This run uses the ASAP7 PDK with modified .lib files. The gates' delay, capacitance and power values were changed, so the results differ from those of the original ASAP7. The other PDK files (.lef, .gds, wire RC) are unchanged.

File: config.mk
export PLATFORM = asap7
export DESIGN_NAME = aes_cipher_ctrl
export DESIGN_NICKNAME = d
export VERILOG_FILES = /design/src/rtl/aes_cipher_ctrl_pkg.sv /design/src/rtl/aes_rkey_ram.sv /design/src/rtl/aes_cipher_ctrl.sv
export SDC_FILE = /design/constraint.sdc
export NUM_CORES = 2
export LEC_CHECK = 0
export BUFFER_PORTS_ARGS = -buffer_cell BUFx4_ASAP7_75t_R
export CAP_MARGIN = 25
export CORE_AREA = 0.5 0.5 68.9 69.1
export CORNER = TC
export CTS_BUF_LIST = BUFx16f_ASAP7_75t_R
export CTS_CLUSTER_SIZE = 8
export DETAILED_ROUTE_END_ITERATION = 8
export DIE_AREA = 0 0 69.4 69.6
export HOLD_SLACK_MARGIN = 12.0
export SLEW_MARGIN = 10
export SYNTH_ARGS = -nofsm -noshare
export SYNTH_HDL_FRONTEND = slang
export SYNTH_SLANG_ARGS = --single-unit
export TC_NLDM_LIB_FILES = /design/modified/asap7sc7p5t_AO_RVT_TT_nldm_211120.lib /design/modified/asap7sc7p5t_INVBUF_RVT_TT_nldm_220122.lib /design/modified/asap7sc7p5t_OA_RVT_TT_nldm_211120.lib /design/modified/asap7sc7p5t_SIMPLE_RVT_TT_nldm_211120.lib /design/modified/asap7sc7p5t_SEQ_RVT_TT_nldm_220123.lib
export TNS_END_PERCENT = 50
File: constraint.sdc
# times in ps, capacitances in fF
create_clock -name clk -period 460 [get_ports clk]
set_input_delay 0 -clock clk [delete_from_list [all_inputs] [get_ports clk]]
set_output_delay 0 -clock clk [all_outputs]
set_load 5 [all_outputs]
File: src/rtl/aes_cipher_ctrl_pkg.sv
// Shared constants, state encoding and helpers for the AES cipher controller.
package aes_cipher_ctrl_pkg;

    localparam int AES_NR_MAX     = 14;
    localparam int BLK_S          = 128;
    localparam int Nb             = 4;
    localparam int ROUND_KEY_BITS = 128;

    localparam logic [3:0] RNDS_RESET = 4'd10;

    typedef enum logic [1:0] {
        ST_IDLE = 2'd0,
        ST_RUN  = 2'd1,
        ST_OUT  = 2'd2
    } ctrl_state_t;

    function automatic logic rounds_valid(input logic [3:0] nr);
        return (nr == 4'd10) || (nr == 4'd12) || (nr == 4'd14);
    endfunction

endpackage

File: src/rtl/aes_rkey_ram.sv
// Round-key store: (NR_MAX+1) x 128 RAM, synchronous write, registered read.
module aes_rkey_ram
    import aes_cipher_ctrl_pkg::*;
#(
    parameter int NR_MAX = AES_NR_MAX
) (
    input  logic                      clk,
    input  logic                      reset,
    input  logic                      i_wr_en,
    input  logic [3:0]                i_wr_addr,
    input  logic [ROUND_KEY_BITS-1:0] i_wr_data,
    input  logic [3:0]                i_rd_addr,
    output logic [ROUND_KEY_BITS-1:0] o_rd_data
);

    localparam logic [3:0] LAST_ADDR = 4'(NR_MAX);

    logic [ROUND_KEY_BITS-1:0] r_mem [0:NR_MAX];
    logic [ROUND_KEY_BITS-1:0] r_rd_data;

    // Array contents are intentionally not reset; keys survive a controller reset.
    always_ff @(posedge clk) begin
        if (i_wr_en && (i_wr_addr <= LAST_ADDR)) begin
            r_mem[i_wr_addr] <= i_wr_data;
        end
    end

    always_ff @(posedge clk) begin
        if (reset) begin
            r_rd_data <= '0;
        end else if (i_rd_addr <= LAST_ADDR) begin
            r_rd_data <= r_mem[i_rd_addr];
        end else begin
            r_rd_data <= '0;
        end
    end

    assign o_rd_data = r_rd_data;

endmodule

File: src/rtl/aes_cipher_ctrl.sv
// Stream front-end and one-block-in-flight sequencer for the AES round engine.
// Optional CBC chaining is built when AES_CTRL_CBC_EN is defined (ECB otherwise).
//
// state   | meaning
// IDLE    | ready for a plaintext block and round-key writes
// RUN     | block launched on the engine, waiting for its done pulse
// OUT     | ciphertext presented, waiting for the output handshake
module aes_cipher_ctrl
    import aes_cipher_ctrl_pkg::*;
#(
    parameter int NR_MAX = AES_NR_MAX
) (
    input  logic         clk,
    input  logic         reset,
    input  logic         i_rk_wr_en,
    input  logic [3:0]   i_rk_wr_addr,
    input  logic [127:0] i_rk_wr_data,
    input  logic [3:0]   i_cfg_rounds,
    input  logic         i_iv_load,
    input  logic [127:0] i_cfg_iv,
    input  logic         i_s_valid,
    output logic         o_s_ready,
    input  logic [127:0] i_s_data,
    output logic         o_m_valid,
    input  logic         i_m_ready,
    output logic [127:0] o_m_data,
    output logic         o_busy,
    output logic         o_cfg_err,
    output logic         o_core_en,
    output logic [127:0] o_core_plaintext,
    output logic [3:0]   o_core_rounds,
    output logic [127:0] o_core_key,
    input  logic [3:0]   i_core_round_key_no,
    input  logic [127:0] i_core_ciphertext,
    input  logic         i_core_en_o
);

    localparam logic [3:0] LAST_ADDR = 4'(NR_MAX);

    ctrl_state_t  r_state;
    ctrl_state_t  w_state_next;
    logic         r_core_en;
    logic         r_wr_err;
    logic [127:0] r_pt;
    logic [3:0]   r_rounds;
    logic [127:0] r_m_data;
    logic [127:0] w_pt_in;
    logic         w_cfg_err;
    logic         w_wr_ok;
    logic         w_s_hs;
    logic         w_m_hs;
    logic         w_done;

    assign w_wr_ok   = i_rk_wr_en && (r_state == ST_IDLE) && (i_rk_wr_addr <= LAST_ADDR);
    assign w_cfg_err = !reset && (!rounds_valid(i_cfg_rounds) || r_wr_err);
    assign w_s_hs    = i_s_valid && o_s_ready;
    assign w_m_hs    = (r_state == ST_OUT) && i_m_ready;
    assign w_done    = (r_state == ST_RUN) && i_core_en_o;

`ifdef AES_CTRL_CBC_EN
    logic [127:0] r_chain;

    assign w_pt_in = i_s_data ^ r_chain;

    always_ff @(posedge clk) begin
        if (reset) begin
            r_chain <= '0;
        end else if (w_done) begin
            r_chain <= i_core_ciphertext;
        end else if (i_iv_load && (r_state == ST_IDLE)) begin
            r_chain <= i_cfg_iv;
        end
    end
`else
    logic w_unused_iv;

    assign w_pt_in     = i_s_data;
    assign w_unused_iv = ^{i_iv_load, i_cfg_iv};
`endif

    always_comb begin
        w_state_next = r_state;
        case (r_state)
            ST_IDLE: if (w_s_hs) w_state_next = ST_RUN;
            ST_RUN:  if (w_done) w_state_next = ST_OUT;
            ST_OUT:  if (w_m_hs) w_state_next = ST_IDLE;
            default: w_state_next = ST_IDLE;
        endcase
    end

    always_ff @(posedge clk) begin
        if (reset) begin
            r_state   <= ST_IDLE;
            r_core_en <= 1'b0;
            r_wr_err  <= 1'b0;
            r_pt      <= '0;
            r_rounds  <= RNDS_RESET;
            r_m_data  <= '0;
        end else begin
            r_state   <= w_state_next;
            r_core_en <= w_s_hs;
            r_wr_err  <= i_rk_wr_en && !w_wr_ok;
            if (w_s_hs) begin
                r_pt     <= w_pt_in;
                r_rounds <= i_cfg_rounds;
            end
            if (w_done) begin
                r_m_data <= i_core_ciphertext;
            end
        end
    end

    aes_rkey_ram #(.NR_MAX(NR_MAX)) u_rkey_ram (
        .clk       (clk),
        .reset     (reset),
        .i_wr_en   (w_wr_ok),
        .i_wr_addr (i_rk_wr_addr),
        .i_wr_data (i_rk_wr_data),
        .i_rd_addr (i_core_round_key_no),
        .o_rd_data (o_core_key)
    );

    assign o_s_ready        = !reset && (r_state == ST_IDLE) && !w_cfg_err;
    assign o_m_valid        = (r_state == ST_OUT);
    assign o_m_data         = r_m_data;
    assign o_busy           = (r_state != ST_IDLE);
    assign o_cfg_err        = w_cfg_err;
    assign o_core_en        = r_core_en;
    assign o_core_plaintext = r_pt;
    assign o_core_rounds    = r_rounds;

endmodule

File: asap7_excerpts/config.mk
# Some lines of asap7/config.mk
# A value set with ?= is a default, which the design's own settings replace.
export DONT_USE_CELLS          = *x1p*_ASAP7* *xp*_ASAP7*
export DONT_USE_CELLS          += SDF* ICG*
export MIN_ROUTING_LAYER       ?= M2
export MIN_CLK_ROUTING_LAYER   ?= M4
export MAX_ROUTING_LAYER       ?= M7
File: asap7_excerpts/tech.lef
# Some lines of asap7/lef/asap7_tech_1x_201209.lef
LAYER M1
  TYPE ROUTING ;
  DIRECTION VERTICAL ;
  PITCH 0.036 ;
  WIDTH 0.018 ;
END M1
LAYER M2
  TYPE ROUTING ;
  DIRECTION HORIZONTAL ;
  WIDTH 0.018 ;
  PITCH 0.045 0.036 ;
END M2
LAYER M3
  TYPE ROUTING ;
  DIRECTION VERTICAL ;
  PITCH 0.036 ;
  WIDTH 0.018 ;
END M3
LAYER M4
  TYPE ROUTING ;
  DIRECTION HORIZONTAL ;
  PITCH 0.048 ;
  WIDTH 0.024 ;
END M4
LAYER M5
  TYPE ROUTING ;
  DIRECTION VERTICAL ;
  PITCH 0.048 ;
  WIDTH 0.024 ;
END M5
LAYER M6
  TYPE ROUTING ;
  DIRECTION HORIZONTAL ;
  PITCH 0.064 ;
  WIDTH 0.032 ;
END M6
LAYER M7
  TYPE ROUTING ;
  DIRECTION VERTICAL ;
  PITCH 0.064 ;
  WIDTH 0.032 ;
  TYPE ROUTING ;
  DIRECTION VERTICAL ;
END M7
# Some lines of asap7/lef/asap7sc7p5t_28_R_1x_220121a.lef
SITE asap7sc7p5t
  CLASS CORE ;
  SIZE 0.054 BY 0.270 ;
END asap7sc7p5t
File: asap7_excerpts/setRC.tcl
# Some lines of asap7/setRC.tcl
# Resistance in kohm and capacitance in fF, per um of wire. Final timing uses extracted values instead.
set_layer_rc -layer M2 -resistance 4.62311E-02 -capacitance 1.84542E-01
set_layer_rc -layer M3 -resistance 3.63251E-02 -capacitance 1.53955E-01
set_layer_rc -layer M4 -resistance 2.03083E-02 -capacitance 1.89434E-01
set_layer_rc -layer M5 -resistance 1.93005E-02 -capacitance 1.71593E-01
set_layer_rc -layer M6 -resistance 1.18619E-02 -capacitance 1.76146E-01
set_layer_rc -layer M7 -resistance 1.25311E-02 -capacitance 1.47030E-01
set_wire_rc -signal -resistance 3.23151E-02 -capacitance 1.73323E-01
set_wire_rc -clock -resistance 5.13971E-02 -capacitance 1.44549E-01
File: asap7_excerpts/modified/cells.lib
/* modified .lib: these are not the original PDK's values */
/* Excerpt of the modified library that the flow read. Cells: for some kinds of gate, the type with
   the most total area after synthesis. Some cells of the worst setup path after layout are
   included. Some of that path's arcs have their delay table, with only the index points near the
   path's slews and loads. The other tables are samples, cut to their first index points. All files
   have the units and conditions of the first. Other cells, attributes and tables are omitted. */
/* /design/modified/asap7sc7p5t_AO_RVT_TT_nldm_211120.lib (modified) */
library (asap7sc7p5t_AO_RVT_TT_nldm_211120) {
  delay_model : table_lookup;
  capacitive_load_unit (1,ff);
  leakage_power_unit : "1pW";
  time_unit : "1ps";
  voltage_unit : "1V";
  nom_voltage : 0.7;
  lu_table_template (delay_template_7x7_x1) {
    variable_1 : input_net_transition;
    variable_2 : total_output_net_capacitance;
  }
  power_lut_template (power_template_7x7_x1) {
    variable_1 : input_transition_time;
    variable_2 : total_output_net_capacitance;
  }
  cell (AO21x1_ASAP7_75t_R) {
    area : 0.08748;
    leakage_power () {
      value : 105.56;
    }
    pin (Y) {
      direction : output;
      function : "(A1 * A2) + (B)";
      timing () {
        related_pin : "A1";
        timing_sense : positive_unate;
        timing_type : combinational;
        cell_rise (delay_template_7x7_x1) {
          index_1 ("5, 10");
          index_2 ("0.72, 1.44, 2.88");
          values ( \
            "11.1068, 13.2868, 17.248", \
            "11.8448, 14.0237, 17.9814" \
          );
        }
      }
      internal_power () {
        related_pin : "B";
        when : "(!A1 * !A2)";
        rise_power (power_template_7x7_x1) {
          index_1 ("5, 10");
          index_2 ("0.72, 1.44, 2.88");
          values ( \
            "0.102083, 0.106177, 0.109529", \
            "0.0978811, 0.101744, 0.10522" \
          );
        }
      }
    }
    pin (A1) {
      direction : input;
      capacitance : 0.511543;
    }
    pin (A2) {
      direction : input;
      capacitance : 0.524418;
    }
    pin (B) {
      direction : input;
      capacitance : 0.525078;
    }
  }
}
/* /design/modified/asap7sc7p5t_INVBUF_RVT_TT_nldm_220122.lib (modified) */
library (asap7sc7p5t_INVBUF_RVT_TT_nldm_211120) {
  lu_table_template (delay_template_7x7_x1) {
    variable_1 : input_net_transition;
    variable_2 : total_output_net_capacitance;
  }
  cell (BUFx2_ASAP7_75t_R) {
    area : 0.0729;
    leakage_power () {
      value : 154.161;
    }
    pin (Y) {
      direction : output;
      function : "A";
    }
    pin (A) {
      direction : input;
      capacitance : 0.438109;
    }
  }
  cell (BUFx4_ASAP7_75t_R) {
    area : 0.10206;
    pin (Y) {
      direction : output;
      function : "A";
      timing () {
        related_pin : "A";
        timing_sense : positive_unate;
        timing_type : combinational;
        cell_rise (delay_template_7x7_x1) {
          index_1 ("80, 160, 320");
          index_2 ("2.88, 5.76");
          values ( \
            "36.5351, 39.7356", \
            "47.4134, 50.8948", \
            "61.3626, 65.3555" \
          );
        }
      }
    }
    pin (A) {
      direction : input;
      capacitance : 0.441776;
    }
  }
  cell (BUFx6f_ASAP7_75t_R) {
    area : 0.1458;
    pin (Y) {
      direction : output;
      function : "A";
      timing () {
        related_pin : "A";
        timing_sense : positive_unate;
        timing_type : combinational;
        cell_rise (delay_template_7x7_x1) {
          index_1 ("80, 160");
          index_2 ("92.16, 184.32");
          values ( \
            "74.2271, 123.468", \
            "81.768, 131.372" \
          );
        }
      }
    }
    pin (A) {
      direction : input;
      capacitance : 0.986353;
    }
  }
  cell (INVx1_ASAP7_75t_R) {
    area : 0.04374;
    leakage_power () {
      value : 60.3674;
    }
    pin (Y) {
      direction : output;
      function : "!A";
      timing () {
        related_pin : "A";
        timing_sense : negative_unate;
        timing_type : combinational;
        cell_rise (delay_template_7x7_x1) {
          index_1 ("5, 10, 20");
          index_2 ("0.72, 1.44");
          values ( \
            "6.00922, 8.56189", \
            "7.56844, 10.1058", \
            "10.0861, 13.2837" \
          );
        }
      }
    }
    pin (A) {
      direction : input;
      capacitance : 0.731515;
    }
  }
}
/* /design/modified/asap7sc7p5t_OA_RVT_TT_nldm_211120.lib (modified) */
library (asap7sc7p5t_OA_RVT_TT_nldm_211120) {
  lu_table_template (delay_template_7x7_x1) {
    variable_1 : input_net_transition;
    variable_2 : total_output_net_capacitance;
  }
  cell (OA211x2_ASAP7_75t_R) {
    area : 0.11664;
    leakage_power () {
      value : 128.341;
    }
    pin (Y) {
      direction : output;
      function : "(A1 * B * C) + (A2 * B * C)";
      timing () {
        related_pin : "A1";
        timing_sense : positive_unate;
        timing_type : combinational;
        cell_rise (delay_template_7x7_x1) {
          index_1 ("5, 10");
          index_2 ("1.44, 2.88, 5.76");
          values ( \
            "17.9739, 20.8344, 25.6102", \
            "18.9366, 21.8007, 26.5709" \
          );
        }
      }
    }
    pin (A1) {
      direction : input;
      capacitance : 0.385593;
    }
    pin (A2) {
      direction : input;
      capacitance : 0.408357;
    }
    pin (B) {
      direction : input;
      capacitance : 0.311111;
    }
    pin (C) {
      direction : input;
      capacitance : 0.319519;
    }
  }
}
/* /design/modified/asap7sc7p5t_SIMPLE_RVT_TT_nldm_211120.lib (modified) */
library (asap7sc7p5t_SIMPLE_RVT_TT_nldm_211120) {
  lu_table_template (delay_template_7x7_x1) {
    variable_1 : input_net_transition;
    variable_2 : total_output_net_capacitance;
  }
  power_lut_template (power_template_7x7_x1) {
    variable_1 : input_transition_time;
    variable_2 : total_output_net_capacitance;
  }
  cell (AND2x2_ASAP7_75t_R) {
    area : 0.08748;
    leakage_power () {
      value : 194.722;
    }
    pin (Y) {
      direction : output;
      function : "(A * B)";
      timing () {
        related_pin : "B";
        timing_sense : positive_unate;
        timing_type : combinational;
        cell_rise (delay_template_7x7_x1) {
          index_1 ("10, 20, 40");
          index_2 ("2.88, 5.76");
          values ( \
            "24.6474, 30.9179", \
            "27.6689, 33.958", \
            "32.8519, 39.2134" \
          );
        }
      }
    }
    pin (A) {
      direction : input;
      capacitance : 0.555825;
    }
    pin (B) {
      direction : input;
      capacitance : 0.60527;
    }
  }
  cell (AND5x2_ASAP7_75t_R) {
    area : 0.2916;
    pin (Y) {
      direction : output;
      function : "(A * B * C * D * E)";
      timing () {
        related_pin : "C";
        timing_sense : positive_unate;
        timing_type : combinational;
        cell_rise (delay_template_7x7_x1) {
          index_1 ("20, 40, 80");
          index_2 ("11.52, 23.04, 46.08");
          values ( \
            "64.3256, 88.0872, 133.978", \
            "68.1517, 91.9185, 137.802", \
            "74.5395, 98.4885, 144.426" \
          );
        }
      }
    }
    pin (A) {
      direction : input;
      capacitance : 1.14703;
    }
    pin (B) {
      direction : input;
      capacitance : 1.09132;
    }
    pin (C) {
      direction : input;
      capacitance : 1.12449;
    }
    pin (D) {
      direction : input;
      capacitance : 1.08976;
    }
    pin (E) {
      direction : input;
      capacitance : 1.07517;
    }
  }
  cell (NAND2x1_ASAP7_75t_R) {
    area : 0.08748;
    leakage_power () {
      value : 105.833;
    }
    pin (Y) {
      direction : output;
      function : "(!A) + (!B)";
      timing () {
        related_pin : "A";
        timing_sense : negative_unate;
        timing_type : combinational;
        cell_rise (delay_template_7x7_x1) {
          index_1 ("5, 10, 20");
          index_2 ("0.72, 1.44, 2.88");
          values ( \
            "6.95266, 8.93867, 12.8123", \
            "8.10197, 10.1532, 14.0139", \
            "10.553, 12.5655, 16.474" \
          );
        }
      }
    }
    pin (A) {
      direction : input;
      capacitance : 1.17832;
    }
    pin (B) {
      direction : input;
      capacitance : 1.17849;
    }
  }
  cell (NOR2x1_ASAP7_75t_R) {
    area : 0.08748;
    leakage_power () {
      value : 100.117;
    }
    pin (Y) {
      direction : output;
      function : "(!A * !B)";
      timing () {
        related_pin : "A";
        timing_sense : negative_unate;
        timing_type : combinational;
        cell_rise (delay_template_7x7_x1) {
          index_1 ("5, 10");
          index_2 ("0.72, 1.44, 2.88");
          values ( \
            "10.1608, 13.2324, 19.2834", \
            "11.8069, 14.9027, 20.9853" \
          );
        }
      }
      internal_power () {
        related_pin : "B";
        rise_power (power_template_7x7_x1) {
          index_1 ("5, 10, 20");
          index_2 ("0.72, 1.44, 2.88");
          values ( \
            "0.187026, 0.190692, 0.193326", \
            "0.181097, 0.186737, 0.188302", \
            "0.177026, 0.180031, 0.18337" \
          );
        }
      }
    }
    pin (A) {
      direction : input;
      capacitance : 1.1015;
    }
    pin (B) {
      direction : input;
      capacitance : 1.1189;
    }
  }
  cell (OR2x2_ASAP7_75t_R) {
    area : 0.08748;
    leakage_power () {
      value : 165.205;
    }
    pin (Y) {
      direction : output;
      function : "(A) + (B)";
      timing () {
        related_pin : "A";
        timing_sense : positive_unate;
        timing_type : combinational;
        cell_rise (delay_template_7x7_x1) {
          index_1 ("5, 10, 20");
          index_2 ("1.44, 2.88");
          values ( \
            "12.7093, 15.0267", \
            "13.9211, 16.2495", \
            "16.2342, 18.5325" \
          );
        }
      }
    }
    pin (A) {
      direction : input;
      capacitance : 0.445911;
    }
    pin (B) {
      direction : input;
      capacitance : 0.458272;
    }
  }
}
/* /design/modified/asap7sc7p5t_SEQ_RVT_TT_nldm_220123.lib (modified) */
library (asap7sc7p5t_SEQ_RVT_TT_nldm_220123) {
  lu_table_template (delay_template_7x7) {
    variable_1 : input_net_transition;
    variable_2 : total_output_net_capacitance;
  }
  power_lut_template (passive_power_template_7x1) {
    variable_1 : input_transition_time;
  }
  cell (DFFHQNx1_ASAP7_75t_R) {
    area : 0.2916;
    leakage_power () {
      value : 310.145;
    }
    pin (QN) {
      direction : output;
      function : "IQN";
      timing () {
        related_pin : "CLK";
        timing_sense : non_unate;
        timing_type : rising_edge;
        cell_rise (delay_template_7x7) {
          index_1 ("5, 10");
          index_2 ("1.44, 2.88, 5.76");
          values ( \
            "33.643, 38.8017, 47.4516", \
            "34.7683, 39.9281, 48.5768" \
          );
        }
      }
    }
    pin (CLK) {
      direction : input;
      capacitance : 0.408273;
      internal_power () {
        when : "(!D * !QN)";
        fall_power (passive_power_template_7x1) {
          index_1 ("5, 10, 20");
          values ( \
            "0.74025, 0.735822, 0.728213" \
          );
        }
      }
    }
    pin (D) {
      direction : input;
      capacitance : 0.480587;
    }
    ff (IQN,IQNN) {
      clocked_on : "CLK";
      next_state : "!D";
    }
  }
}
The following results are with the modified .lib, not the original.
### The excerpt's cells in the synthesized netlist

Instances and area:

| library cell | number | area (µm²) |
|---|---|---|
| DFFHQNx1 | 2,312 | 674.179 |
| AO21x1 | 2,179 | 190.619 |
| NOR2x1 | 2,179 | 190.619 |
| OA211x2 | 769 | 89.696 |
| BUFx2 | 1,063 | 77.493 |
| NAND2x1 | 517 | 45.227 |
| INVx1 | 785 | 34.336 |
| OR2x2 | 385 | 33.680 |
| AND2x2 | 133 | 11.635 |
| BUFx6f | 40 | 5.832 |
| AND5x2 | 11 | 3.208 |
| other types (15) | 982 | 135.740 |
| all cells | 11,355 | 1,492.263 |

### Cell delays on the worst setup path of the routed design

Extracted parasitics: loads include the wires, and delays are computed at the effective capacitance, not at the whole load.

| launch | value |
|---|---|
| path type | reg-to-output |
| clock arrival at the launching flip-flop | 90.8 ps |

Arc by arc:

| library cell | pins | edges | wire delay to the input (ps) | input slew (ps) | load capacitance (fF) | arc delay (ps) | arrival at the output (ps) |
|---|---|---|---|---|---|---|---|
| DFFHQNx1 | CLK->QN | rise->rise | 0.0 | 7.6 | 4.33 | 43.5 | 134.3 |
| AND2x2 | B->Y | rise->rise | 0.3 | 33.3 | 3.36 | 32.0 | 166.6 |
| AND5x2 | C->Y | rise->rise | 0.4 | 20.7 | 17.79 | 72.9 | 239.9 |
| BUFx6f | A->Y | rise->rise | 5.5 | 96.0 | 98.42 | 55.7 | 301.0 |
| BUFx4 | A->Y | rise->rise | 62.4 | 228.0 | 5.15 | 56.1 | 419.5 |

| end of the path | value |
|---|---|
| arrival | 419.9 ps |
| data required time | 460.0 ps |
| path slack | 40.1 ps |

The following results are with the modified .lib, not the original.
==> flow_summary.toml <==
[die]
dieArea_um2 = 4830
top_level_ports = 924
chipHeight_um = 69.6
row_count = 253
core-area_um2 = 4670
die_x_um = 69.4
start_util = 0.320

[clock_tree]
htree_num_levels = 5
clk_path_buf_depth = 4
cts_buffers = 326
cts_hold_buf = 2459
clkTransAtPathRegs_ps = 8
cts_root_buf = "BUFx16f"
cts_tree = "done"
cts.sinks = 2312
worstSkewPairLatency_ps = 91
cts_setup_buffers = 0
cts_resized = 0

[sta]
slew_viol_final = 31
finalSetupViolations = 0
fin_crit_ps = 420
final.setup_skew_ps = 10.7
tightest_slew_ps = 355
hold_violations = 0
relSlewSlack = -0.109
finalSetupTns_ps = 0
timing.final.crit_share = 0.913
fin_ws_ps = 40.1
holdWs_ps = 25.4
rsz0062_at_grt = "false"
fmaxAchievable_mhz = 2380

[global_routing]
grt.overflow.total = 0
grt_max_degree = 118
grtUsageTotal = 0.0992
grt_pass1_wl_mm = 60.0
first_global_vias = 98600

[synthesis]
syn-cell-area_um2 = 1490
synth_cell_types = 26
ys.flop_type = "DFFHQNx1"
ys_ff_latch = 2312
yosys_warnings = 1
synthCells = 11400
synth_top_area_share = 0.452
synth.most_common_cell = "DFFHQNx1"
synth_area_leader_cell = "DFFHQNx1"
avgSynthCellArea_um2 = 0.131
synthTopCellsByCount = "DFFHQNx1, AO21x1, NOR2x1"
ys_seq_area_frac = 0.452
synth-async-reset-ratio = 0
syn_nets = 11900
synth_area_leaders = "DFFHQNx1, AO21x1, NOR2x1"

[detailed_routing]
wl_m4_mm = 4.55
dr.pass1.iters = 5
postRouteAntennaNets = 0
route.detailed.drc = 0
dr.first_iter.drc_count = 2827
wl_m2_mm = 16.7
vias_per_cell = 7.49
wirelength_mm = 44.7
wl_m3_mm = 20.7
vias = 115000
wl_per_cell_um = 2.90

[critical_path]
worstPathArrival_ps = 420
crit_slowest_cell = "AND5x2"
cp_data_required_time_ps = 460
crit_buf_inv = 2
path_class = "reg -> out"
cpPeakStageDelay_ps = 73
start_kind = "register"
cp_cell_sequence = "AND2x2 -> AND5x2 -> BUFx6f -> BUFx4"
cp-end-kind = "output port"
reg2reg_setup_slack_ps = 80
cp_max_fo = 117
path_delay_family = "buffers and inverters"

[power]
combPwrFrac = 0.184
swShare = 0.217
power.switching_mw = 5.18
power.leakage_nw = 1910
powerDensity_nw_per_um2 = 12900
ir_drop_uv = 5230
pwr-share-seq = 0.498
p_int_mw = 18.7
power.share.clock = 0.318

[cells_and_area]
nets = 15100
diodes = 0
area_delta_synth_final_pct = 24.1
final_layout_size_suffix_gt1_frac = 0.411

[outcome]
violations = "slew limit"
status = "finished with violations"

[place]
hpwl_mm = 23.8
place_ws_ps = 121
portBuffers = 794
gp_congestion = 0.593

[flow_run]
drv_cap = 0

[hold_path]
holdCritPathClass = "in -> reg"
-- registers in the layout, indices dropped and copies added (netlist names) --
| register | count |
|---|---|
| u_rkey_ram.r_mem | 1920 |
| r_state | 2 |
| u_rkey_ram.o_rd_data | 128 |
| o_core_plaintext | 128 |
| o_core_rounds | 4 |
| r_wr_err | 1 |
| o_core_en | 1 |
| o_m_data | 128 |
-- layout make-up --
cell class | count | area (um^2)
inverters | 787 | 34.6
repair buffers | 4233 | 344
multi-input cells | 6958 | 667
clock inverters | 22 | 5.53
well taps | 761 | 22.2
fillers | 20700 | 2810
flip-flops and latches | 2312 | 674
clock buffers | 327 | 105
-- layer usage --
layer,share of wire,global-route usage
M5,0.051,0.0296
M4,0.10,0.0222
M6,0.0015,0.000192
M2,0.37,0.234
M7,0.0073,0.00322
M3,0.46,0.196
-- per-stage QoR --
| stage | power, mW | instances | cell area [um^2] | utilization |
|---|---|---|---|---|
| finish | 23.8 | 15400 | 1850 | 0.397 |
| detailed placement | 15.8 | 11900 | 1510 | 0.324 |
| global route | 24.4 | 15400 | 1850 | 0.397 |
| global placement | 15.7 | 11900 | 1510 | 0.324 |
| floorplan | 15.3 | 11400 | 1490 | - |
| CTS | 23.8 | 14700 | 1800 | 0.386 |
-- kinds of logic after synthesis --
| logic type | after synthesis | synth area share |
|---|---|---|
| compound gates | 3591 | 0.248 |
| simple gates | 3367 | 0.199 |
| flops | 2312 | 0.452 |
| buf+inv | 2085 | 0.101 |
-- worst min-delay path, delay by kind of cell --
family / cells / cell delay [ps]
simple gates: 1 / 14
buf+inv: 7 / 99
compound gates: 1 / 11
-- worst paths after layout --
kind | startpoint | endpoint | cells past startpoint
setup / recovery | r_state[0] | o_s_ready | 4
hold reg to reg | o_core_rounds[3] | o_core_rounds[3] | 2
hold / removal | i_s_data[20] | o_core_plaintext[20] | 9
setup reg to reg | r_state[0] | o_core_plaintext[36] | 7
-- cell usage in the layout, fill, tap and decap left out --
master / netlist / routed
CKINVDCx14: 0 / 2
AND2x2: 133 / 133
AND3x1: 131 / 131
BUFx16f: 0 / 327
INVx11: 0 / 7
AND5x1: 1 / 1
INVx1: 785 / 782
DFFHQNx1: 2312 / 2312
BUFx4: 0 / 791
CKINVDCx16: 0 / 2
OA21x2: 2 / 2
AND3x4: 1 / 1
AO221x1: 128 / 128
AOI21x1: 1 / 1
AND5x2: 11 / 11
BUFx12: 0 / 2
BUFx6f: 40 / 126
AOI211x1: 128 / 128
INVx4: 0 / 2
INVx6: 0 / 5
BUFx3: 96 / 182
OAI21x1: 256 / 256
NOR2x1: 2179 / 2179
NAND2x1: 517 / 517
AO21x1: 2179 / 2179
BUFx2: 1063 / 3131
OA33x2: 128 / 128
OR3x1: 3 / 3
OR2x2: 385 / 385
CKINVDCx8: 0 / 6
OA211x2: 769 / 769
BUFx5: 0 / 1
AND4x1: 6 / 6
INVx2: 2 / 3
-- power groups by stage --
stage	registers, mW	logic [mW]	clock network [mW]
floorplan	11.9	3.37	0
global placement	12.0	3.75	0
detailed placement	12.0	3.77	0
CTS	11.9	4.25	7.63
global route	12.0	4.62	7.86
finish	11.9	4.39	7.58
(Power assumes the default switching activity.)
